<file path="src/rtl/cu_id.sv">
// RV32I decode stage with a one-entry skid buffer so ID_ready is a registered output.
// Optional ID_RV32M_EN accepts R-type funct7=0000001 (RV32M) as legal.
module cu_id #(
    parameter int              PC_W     = 32,
    parameter logic [PC_W-1:0] RESET_PC = '0
) (
    input  logic            soc_clk,
    input  logic            ID_reset,
    input  logic            ID_stall,
    input  logic            ID_flush,
    input  logic            IF_valid,
    input  logic [31:0]     IF_data,
    input  logic [PC_W-1:0] IF_pc,
    output logic            ID_ready,
    output logic            ID_valid,
    output logic [PC_W-1:0] ID_pc,
    output logic [6:0]      ID_opcode,
    output logic [4:0]      ID_rd,
    output logic [2:0]      ID_funct3,
    output logic [4:0]      ID_rs1,
    output logic [4:0]      ID_rs2,
    output logic [6:0]      ID_funct7,
    output logic [31:0]     ID_imm,
    output logic [2:0]      ID_instr_type,
    output logic            ID_illegal
);

    localparam logic [2:0] T_R   = 3'd0;
    localparam logic [2:0] T_I   = 3'd1;
    localparam logic [2:0] T_S   = 3'd2;
    localparam logic [2:0] T_B   = 3'd3;
    localparam logic [2:0] T_U   = 3'd4;
    localparam logic [2:0] T_J   = 3'd5;
    localparam logic [2:0] T_ILL = 3'd7;

    typedef struct packed {
        logic [2:0]  ty;
        logic        ill;
        logic [31:0] imm;
    } dec_t;

    function automatic dec_t decode(input logic [31:0] i);
        dec_t       d;
        logic [2:0] f3;
        logic [6:0] f7;
        logic       ok;
        f3    = i[14:12];
        f7    = i[31:25];
        d.ty  = T_ILL;
        d.imm = '0;
        ok    = 1'b1;
        unique case (i[6:0])
            7'b0110011: begin
                ok = (f7 == 7'h00)
                   || (f7 == 7'h20 && (f3 == 3'b000 || f3 == 3'b101));
`ifdef ID_RV32M_EN
                if (f7 == 7'h01) ok = 1'b1;
`endif
                d.ty = T_R;
            end
            7'b0010011: begin
                if (f3 == 3'b001) ok = (f7 == 7'h00);
                if (f3 == 3'b101) ok = (f7 == 7'h00 || f7 == 7'h20);
                d.ty  = T_I;
                d.imm = {{20{i[31]}}, i[31:20]};
            end
            7'b0000011, 7'b1100111, 7'b1110011, 7'b0001111: begin
                d.ty  = T_I;
                d.imm = {{20{i[31]}}, i[31:20]};
            end
            7'b0100011: begin
                d.ty  = T_S;
                d.imm = {{20{i[31]}}, i[31:25], i[11:7]};
            end
            7'b1100011: begin
                d.ty  = T_B;
                d.imm = {{19{i[31]}}, i[31], i[7], i[30:25], i[11:8], 1'b0};
            end
            7'b0110111, 7'b0010111: begin
                d.ty  = T_U;
                d.imm = {i[31:12], 12'b0};
            end
            7'b1101111: begin
                d.ty  = T_J;
                d.imm = {{11{i[31]}}, i[31], i[19:12], i[20], i[30:21], 1'b0};
            end
            default: ok = 1'b0;
        endcase
        d.ill = ~ok;
        if (!ok) begin
            d.ty  = T_ILL;
            d.imm = '0;
        end
        return d;
    endfunction

    logic            skid_valid;
    logic [31:0]     skid_data;
    logic [PC_W-1:0] skid_pc;
    logic [31:0]     src_data;
    logic [PC_W-1:0] src_pc;
    dec_t            src_dec;
    logic            accept;
    logic            drain;

    assign ID_ready = ~skid_valid;
    assign accept   = IF_valid & ID_ready;
    assign drain    = ID_valid & ~ID_stall;

    // SKID is always older than IF, so it wins the OUT slot when occupied
    always_comb begin
        src_data = skid_valid ? skid_data : IF_data;
        src_pc   = skid_valid ? skid_pc : IF_pc;
        src_dec  = decode(src_data);
    end

    always_ff @(posedge soc_clk) begin
        if (ID_reset) begin
            ID_valid      <= 1'b0;
            ID_pc         <= RESET_PC;
            ID_opcode     <= '0;
            ID_rd         <= '0;
            ID_funct3     <= '0;
            ID_rs1        <= '0;
            ID_rs2        <= '0;
            ID_funct7     <= '0;
            ID_imm        <= '0;
            ID_instr_type <= '0;
            ID_illegal    <= 1'b0;
            skid_valid    <= 1'b0;
            skid_data     <= '0;
            skid_pc       <= '0;
        end else if (ID_flush) begin
            ID_valid   <= 1'b0;
            skid_valid <= 1'b0;
        end else if (!ID_valid || drain) begin
            if (skid_valid || IF_valid) begin
                ID_valid      <= 1'b1;
                ID_pc         <= src_pc;
                ID_opcode     <= src_data[6:0];
                ID_rd         <= src_data[11:7];
                ID_funct3     <= src_data[14:12];
                ID_rs1        <= src_data[19:15];
                ID_rs2        <= src_data[24:20];
                ID_funct7     <= src_data[31:25];
                ID_imm        <= src_dec.imm;
                ID_instr_type <= src_dec.ty;
                ID_illegal    <= src_dec.ill;
                skid_valid    <= 1'b0;
            end else begin
                ID_valid <= 1'b0;
            end
        end else if (accept) begin
            skid_valid <= 1'b1;
            skid_data  <= IF_data;
            skid_pc    <= IF_pc;
        end
    end

endmodule
</file>
<file path="config.mk">
export PLATFORM = asap7
export DESIGN_NAME = cu_id
export DESIGN_NICKNAME = d
export VERILOG_FILES = /design/src/rtl/cu_id.sv
export SDC_FILE = /design/constraint.sdc
export NUM_CORES = 1
export LEC_CHECK = 0
export ABC_AREA = 1
export ABC_CLOCK_PERIOD_IN_PS = 335
export BUFFER_PORTS_ARGS = -buffer_cell BUFx2_ASAP7_75t_R
export CORE_ASPECT_RATIO = 1.2
export CORE_MARGIN = 1
export CORE_UTILIZATION = 57
export CORNER = BC
export CTS_CLUSTER_DIAMETER = 25
export DETAILED_ROUTE_END_ITERATION = 10
export PLACE_DENSITY_LB_ADDON = 0.05
export SLEW_MARGIN = 0
export SYNTH_ARGS = -nofsm -noshare
export SYNTH_HDL_FRONTEND = slang
export SYNTH_SLANG_ARGS = --single-unit
export TNS_END_PERCENT = 10
</file>
<file path="constraint.sdc">
# times in ps, capacitances in fF
create_clock -name soc_clk -period 335 [get_ports soc_clk]
set_input_delay 67 -clock soc_clk [delete_from_list [all_inputs] [get_ports soc_clk]]
set_output_delay 67 -clock soc_clk [all_outputs]
set_load 1 [all_outputs]
</file>
Yosys cells after proc, flatten, opt, wreduce, memory -nomap -nowiden
Index checks and enable logic that the tools add are counted.

Word-level logic and storage cells: 66. Bits of input ports: 69. Register bits: 166. Output and inout port bits: 102.

Multiplexer cells: 13. Equality and inequality tests: 15. Reductions and logical operators: 17. Bitwise logic cells: 7.

Operator list (count): 32-bit case mux with 5 select lines (1); 32-bit 2-to-1 mux (3); 7-bit by 6-bit equality test with 1-bit output (second input constant) (4); 7-bit equality test (second input constant) (4); 3-bit case mux with 6 select lines (1); 7-bit by 5-bit equality test with 1-bit output (second input constant) (2); 9-bit OR reduction (1); 7-bit by 2-bit equality test with 1-bit output (second input constant) (1); 7-bit by 4-bit equality test with 1-bit output (second input constant) (1); 7-bit zero test (1); 1-bit 2-to-1 mux (6); 3-bit AND reduction (2); 1-bit logical OR (5); 1-bit NOT (5); 5-bit OR reduction (1); 2-bit OR reduction (2); 3-bit by 1-bit equality test with 1-bit output (second input constant) (1); 3-bit equality test (second input constant) (1); 3-bit zero test (1); 3-bit 2-to-1 mux (1); 1-bit case mux with 3 select lines (1); 1-bit bitwise AND (2); 2-bit by 1-bit != test with 1-bit output (second input constant) (1); 2-bit AND reduction (1); other kinds (3) (3).

Logic depth before layout (Yosys ltp)
Depth after elaboration: 7. Gate-level depth with buffers: 16. Gate-level depth less buffers: 13.

Worst setup path after synthesis
OpenSTA, ideal clock, no wires.

Path kind: register to register. From: register skid_valid. To: register ID_imm[12]. Setup slack: 69.0 ps. Required time: 321.1 ps. Clock period less this slack: 266.0 ps. Library setup time: 13.9 ps. Path buffers: 4. Cell stages (with the launch flop): 14. Arrival time: 252.1 ps. Cell sequence: DFFHQNx1 > BUFx6f > BUFx12f > NAND2x2 > OAI21x1 > NOR3x1 > NAND2x2 > NAND3x2 > NOR2x2 > AOI21x1 > BUFx6f > BUFx12f > OAI21x1 > AOI21x1.

Cells in the longest elaborated chain, start to end: 7. Elaborated cells between the ends (all ways): 31. Those cells by class: eq/ne (14); mux (6); reduce/logical (11).

RTL lines: from (decl) (line 97) `logic skid_valid;`; from (signal assigned) (line 130) `skid_valid <= 1'b0;`; from (signal assigned) (line 135) `skid_valid <= 1'b0;`; from (signal assigned) (line 149) `skid_valid <= 1'b0;`; branches (longest 7 deep; another with 32-bit 2-to-1 mux); to (signal assigned) (line 146) `ID_imm <= src_dec.imm;`; to (decl) (line 23) `output logic [31:0] ID_imm,`.

Parallel ways; which one is timed is not known. A chain may end at the register's enable or synchronous reset.

Worst setup path in the final report
From: register skid_valid. To: register ID_imm[13].

The elaborated chain is that of the path after synthesis.

==> metrics.md <==
| Metric | Value |
|---|---|
| Remaining DRCs | 0 |
| Pleak | 85.87 nW |
| P&R area growth vs syn | 14.96% |
| CTS H-tree depth | 4 |
| Tightest Pin Transition | 209.8 ps |
| CTS Root Cell | BUFx4 |
| Area of the die | 281.1 µm² |
| First-pass GRT wire length | 3962 µm |
| Main synth FF type | DFFHQNx1 |
| Final HPWL DP | 1777 µm |
| Antenna diodes | 0 |
| Post-DRT Antenna Nets | 0 |
| Syn nets | 1051 |
| Sw Share | 0.2877 |
| Vias/cell | 6.842 |
| Min Tclk post-route | 314.3 ps |
| YS warnings | 1 |
| Post-CTS sizing | 0 |
| Most frequent cells in the layout | NAND2x1, BUFx2, DFFHQNx1, INVx1, AOI21x1 |
| Fin Hold WS | 22.57 ps |
| Sequential Power Share | 0.464 |
| FF+latch count, synth | 166 |
| Pwr Total | 0.001714 W |
| Final Wtd Congestion | 0.5641 |
| Setup violations, final | 0 |
| Via count | 8580 |
| TNS Setup | 0 ps |
| Gr ovfl total | 0 |
| Max_slew headroom | 0.3443 |
| Mapped Cells | 982 |
| Max VDD drop | 5064 µV |
| Hold Crit Class | input pin to register |
| Layout Nets | 1192 |
| Vias in the first global route | 8088 |
| Pwr per Cell Area | 12010 mW/mm² |
| Clock share of power | 0.405 |
| # IOs | 171 |
| Hold buffer count at CTS | 0 |
| Num Clock Sinks | 166 |
| M4 WL | 187 µm |
| Post-synthesis sequential area ratio | 0.3899 |
| GRT Util Overall | 0.1084 |
| Final period utilization | 0.9381 |
| Outcome | completed |
| Count of cell types in the netlist | 26 |
| Initial Util | 0.5796 |
| Layout cell share with drive strength beyond 1 | 0.3495 |
| Die width | 15.47 µm |
| CP Capture Type | register |
| IO buf count | 170 |
| TritonRoute pass-1 iters | 4 |
| CP arrival | 362 ps |
| Worst Path Required | 383 ps |
| FMAX | 3.182 GHz |
| Synthesized area per cell | 0.1264 µm² |
| Crit Path Class | register to register |
| Max FO, Critical Path | 27 |
| Unrepaired setup endpoints after global routing | false |
| Longest Clk Path Bufs | 2 |
| Max-Cap Viols | 0 |
| CTS tree | done |
| Post-synth ARST share | 0 |
| Most common cell after layout, fill and taps aside | NAND2x1 |
| Largest net degree at the start of global routing | 79 |
| Rows | 59 |
| Switching power | 0.0004932 W |
| CORE AREA | 214.2 µm² |
| Flop2flop setup slack | 21 ps |
| Synthesized area | 124.1 µm² |
| Final hold viol count | 0 |
| Clock Skews | 4.817 ps |
| Comb power frac | 0.131 |
| # Post-CTS Setup Buffers | 0 |
| Internal | 0.001221 W |
| Wire per inst | 1.959 µm |
| Post-Route WL | 2457 µm |
| Skew-Pair Late Insertion Delay | 64 ps |
| Crit path launch type | register |
| Pins Over Slew Limit | 0 |
| Wire length on M3 | 1226 µm |
| Initial DRC count | 126 |
| Die height | 18.17 µm |
| M2 wire length | 946 µm |
| Worst-path clk slew | 17 ps |
| CTS buffer count | 17 |
through the flow:
step           utilization  std cells  cell area, µm²  setup slack, ps
3_5_place_dp        0.6371       1222           136.5            21.13
5_1_grt             0.6663       1254           142.7            11.59
4_1_cts             0.6663       1254           142.7            23.87
2_1_floorplan            -        982           124.1            69.03
6_report            0.6663       1254           142.7            20.75
3_3_place_gp        0.6371       1222           136.5            24.53
routing by layer:
metal / up-vias / global-route usage / part of all wire
M4: 108 / 0.03373 / 0.076
M3: 418 / 0.2242 / 0.50
M1: 3485 / - / -
M5: 0 / 0.03338 / 0.040
M7: - / 0 / 0
M2: 4569 / 0.2369 / 0.39
M6: 0 / 0 / 0
sequential cells by signal, summed over array words and instances (netlist names):
signal and cells:
ID_opcode 7, skid_data 32, skid_pc 32, ID_rd 5
ID_funct3 3, skid_valid 1, ID_instr_type 3, ID_rs1 5
ID_valid 1, ID_pc 32, ID_imm 32, ID_rs2 5
ID_illegal 1, ID_funct7 7
logic make-up (layout without fill, tap and decap cells):
kind of cell,Yosys count,in the layout,synth area share
flops,166,166,0.3899
buf+inv,198,352,0.09689
compound gates,354,354,0.3157
simple gates,264,264,0.1975
Yosys cell counts (5+ instances only):
cell type,number,area [µm²]
AOI21x1,100,11.66
INVx1,123,5.380
BUFx2,62,4.520
OAI21x1,50,5.832
AND2x2,5,0.4374
NAND2x1,199,17.41
OAI22x1,11,1.604
NOR2x2,6,0.8748
NAND2x2,7,1.021
BUFx12f,5,1.312
NOR2x1,37,3.237
OA211x2,64,7.465
DFFHQNx1,166,48.41
AO21x1,45,3.937
OA21x2,81,8.267
power by group through the flow:
stage / Combinational, W / Sequential [W] / Clock [W]
6_report: 0.000225 / 0.000795 / 0.000695
5_1_grt: 0.000236 / 0.000795 / 0.000722
4_1_cts: 0.000226 / 0.000796 / 0.000699
3_5_place_dp: 0.000225 / 0.000820 / 0
3_3_place_gp: 0.000225 / 0.000819 / 0
2_1_floorplan: 0.000163 / 0.000818 / 0
critical path: stages (launching register included):
cell,delay [ps]
DFFHQNx3,70
BUFx3,30
NAND2x2,13
OAI21x1,22
NOR2x2,20
NAND2x2,11
NOR2x1,10
NOR2x1,10
NAND2x1,12
NOR2x2,19
AOI21x1,14
BUFx6f,28
OAI21x1,16
AOI21x1,10
cell type report:
class / count / area (µm²)
tap: 118 / 3.441
multi-input combinational: 618 / 63.83
inverter: 125 / 5.526
timing repair buffer: 195 / 15.22
sequential: 166 / 48.43
clock buffer: 19 / 3.674
clock inverter: 13 / 2.595
fill: 1204 / 71.47
path summary, 6_finish.rpt:
kind,from,to,depth (start not counted)
min,IF_pc[16],skid_pc[16]$_SDFFE_PP0P_,2
min reg2reg,ID_rs1[2]$_SDFFE_PP0P_,ID_rs1[2]$_SDFFE_PP0P_,1
max reg2reg,skid_valid$_SDFFE_PP0P_,ID_imm[13]$_SDFFE_PP0P_,13
max,skid_valid$_SDFFE_PP0P_,ID_imm[13]$_SDFFE_PP0P_,13
Note: power is estimated with default switching activity, not from simulation.
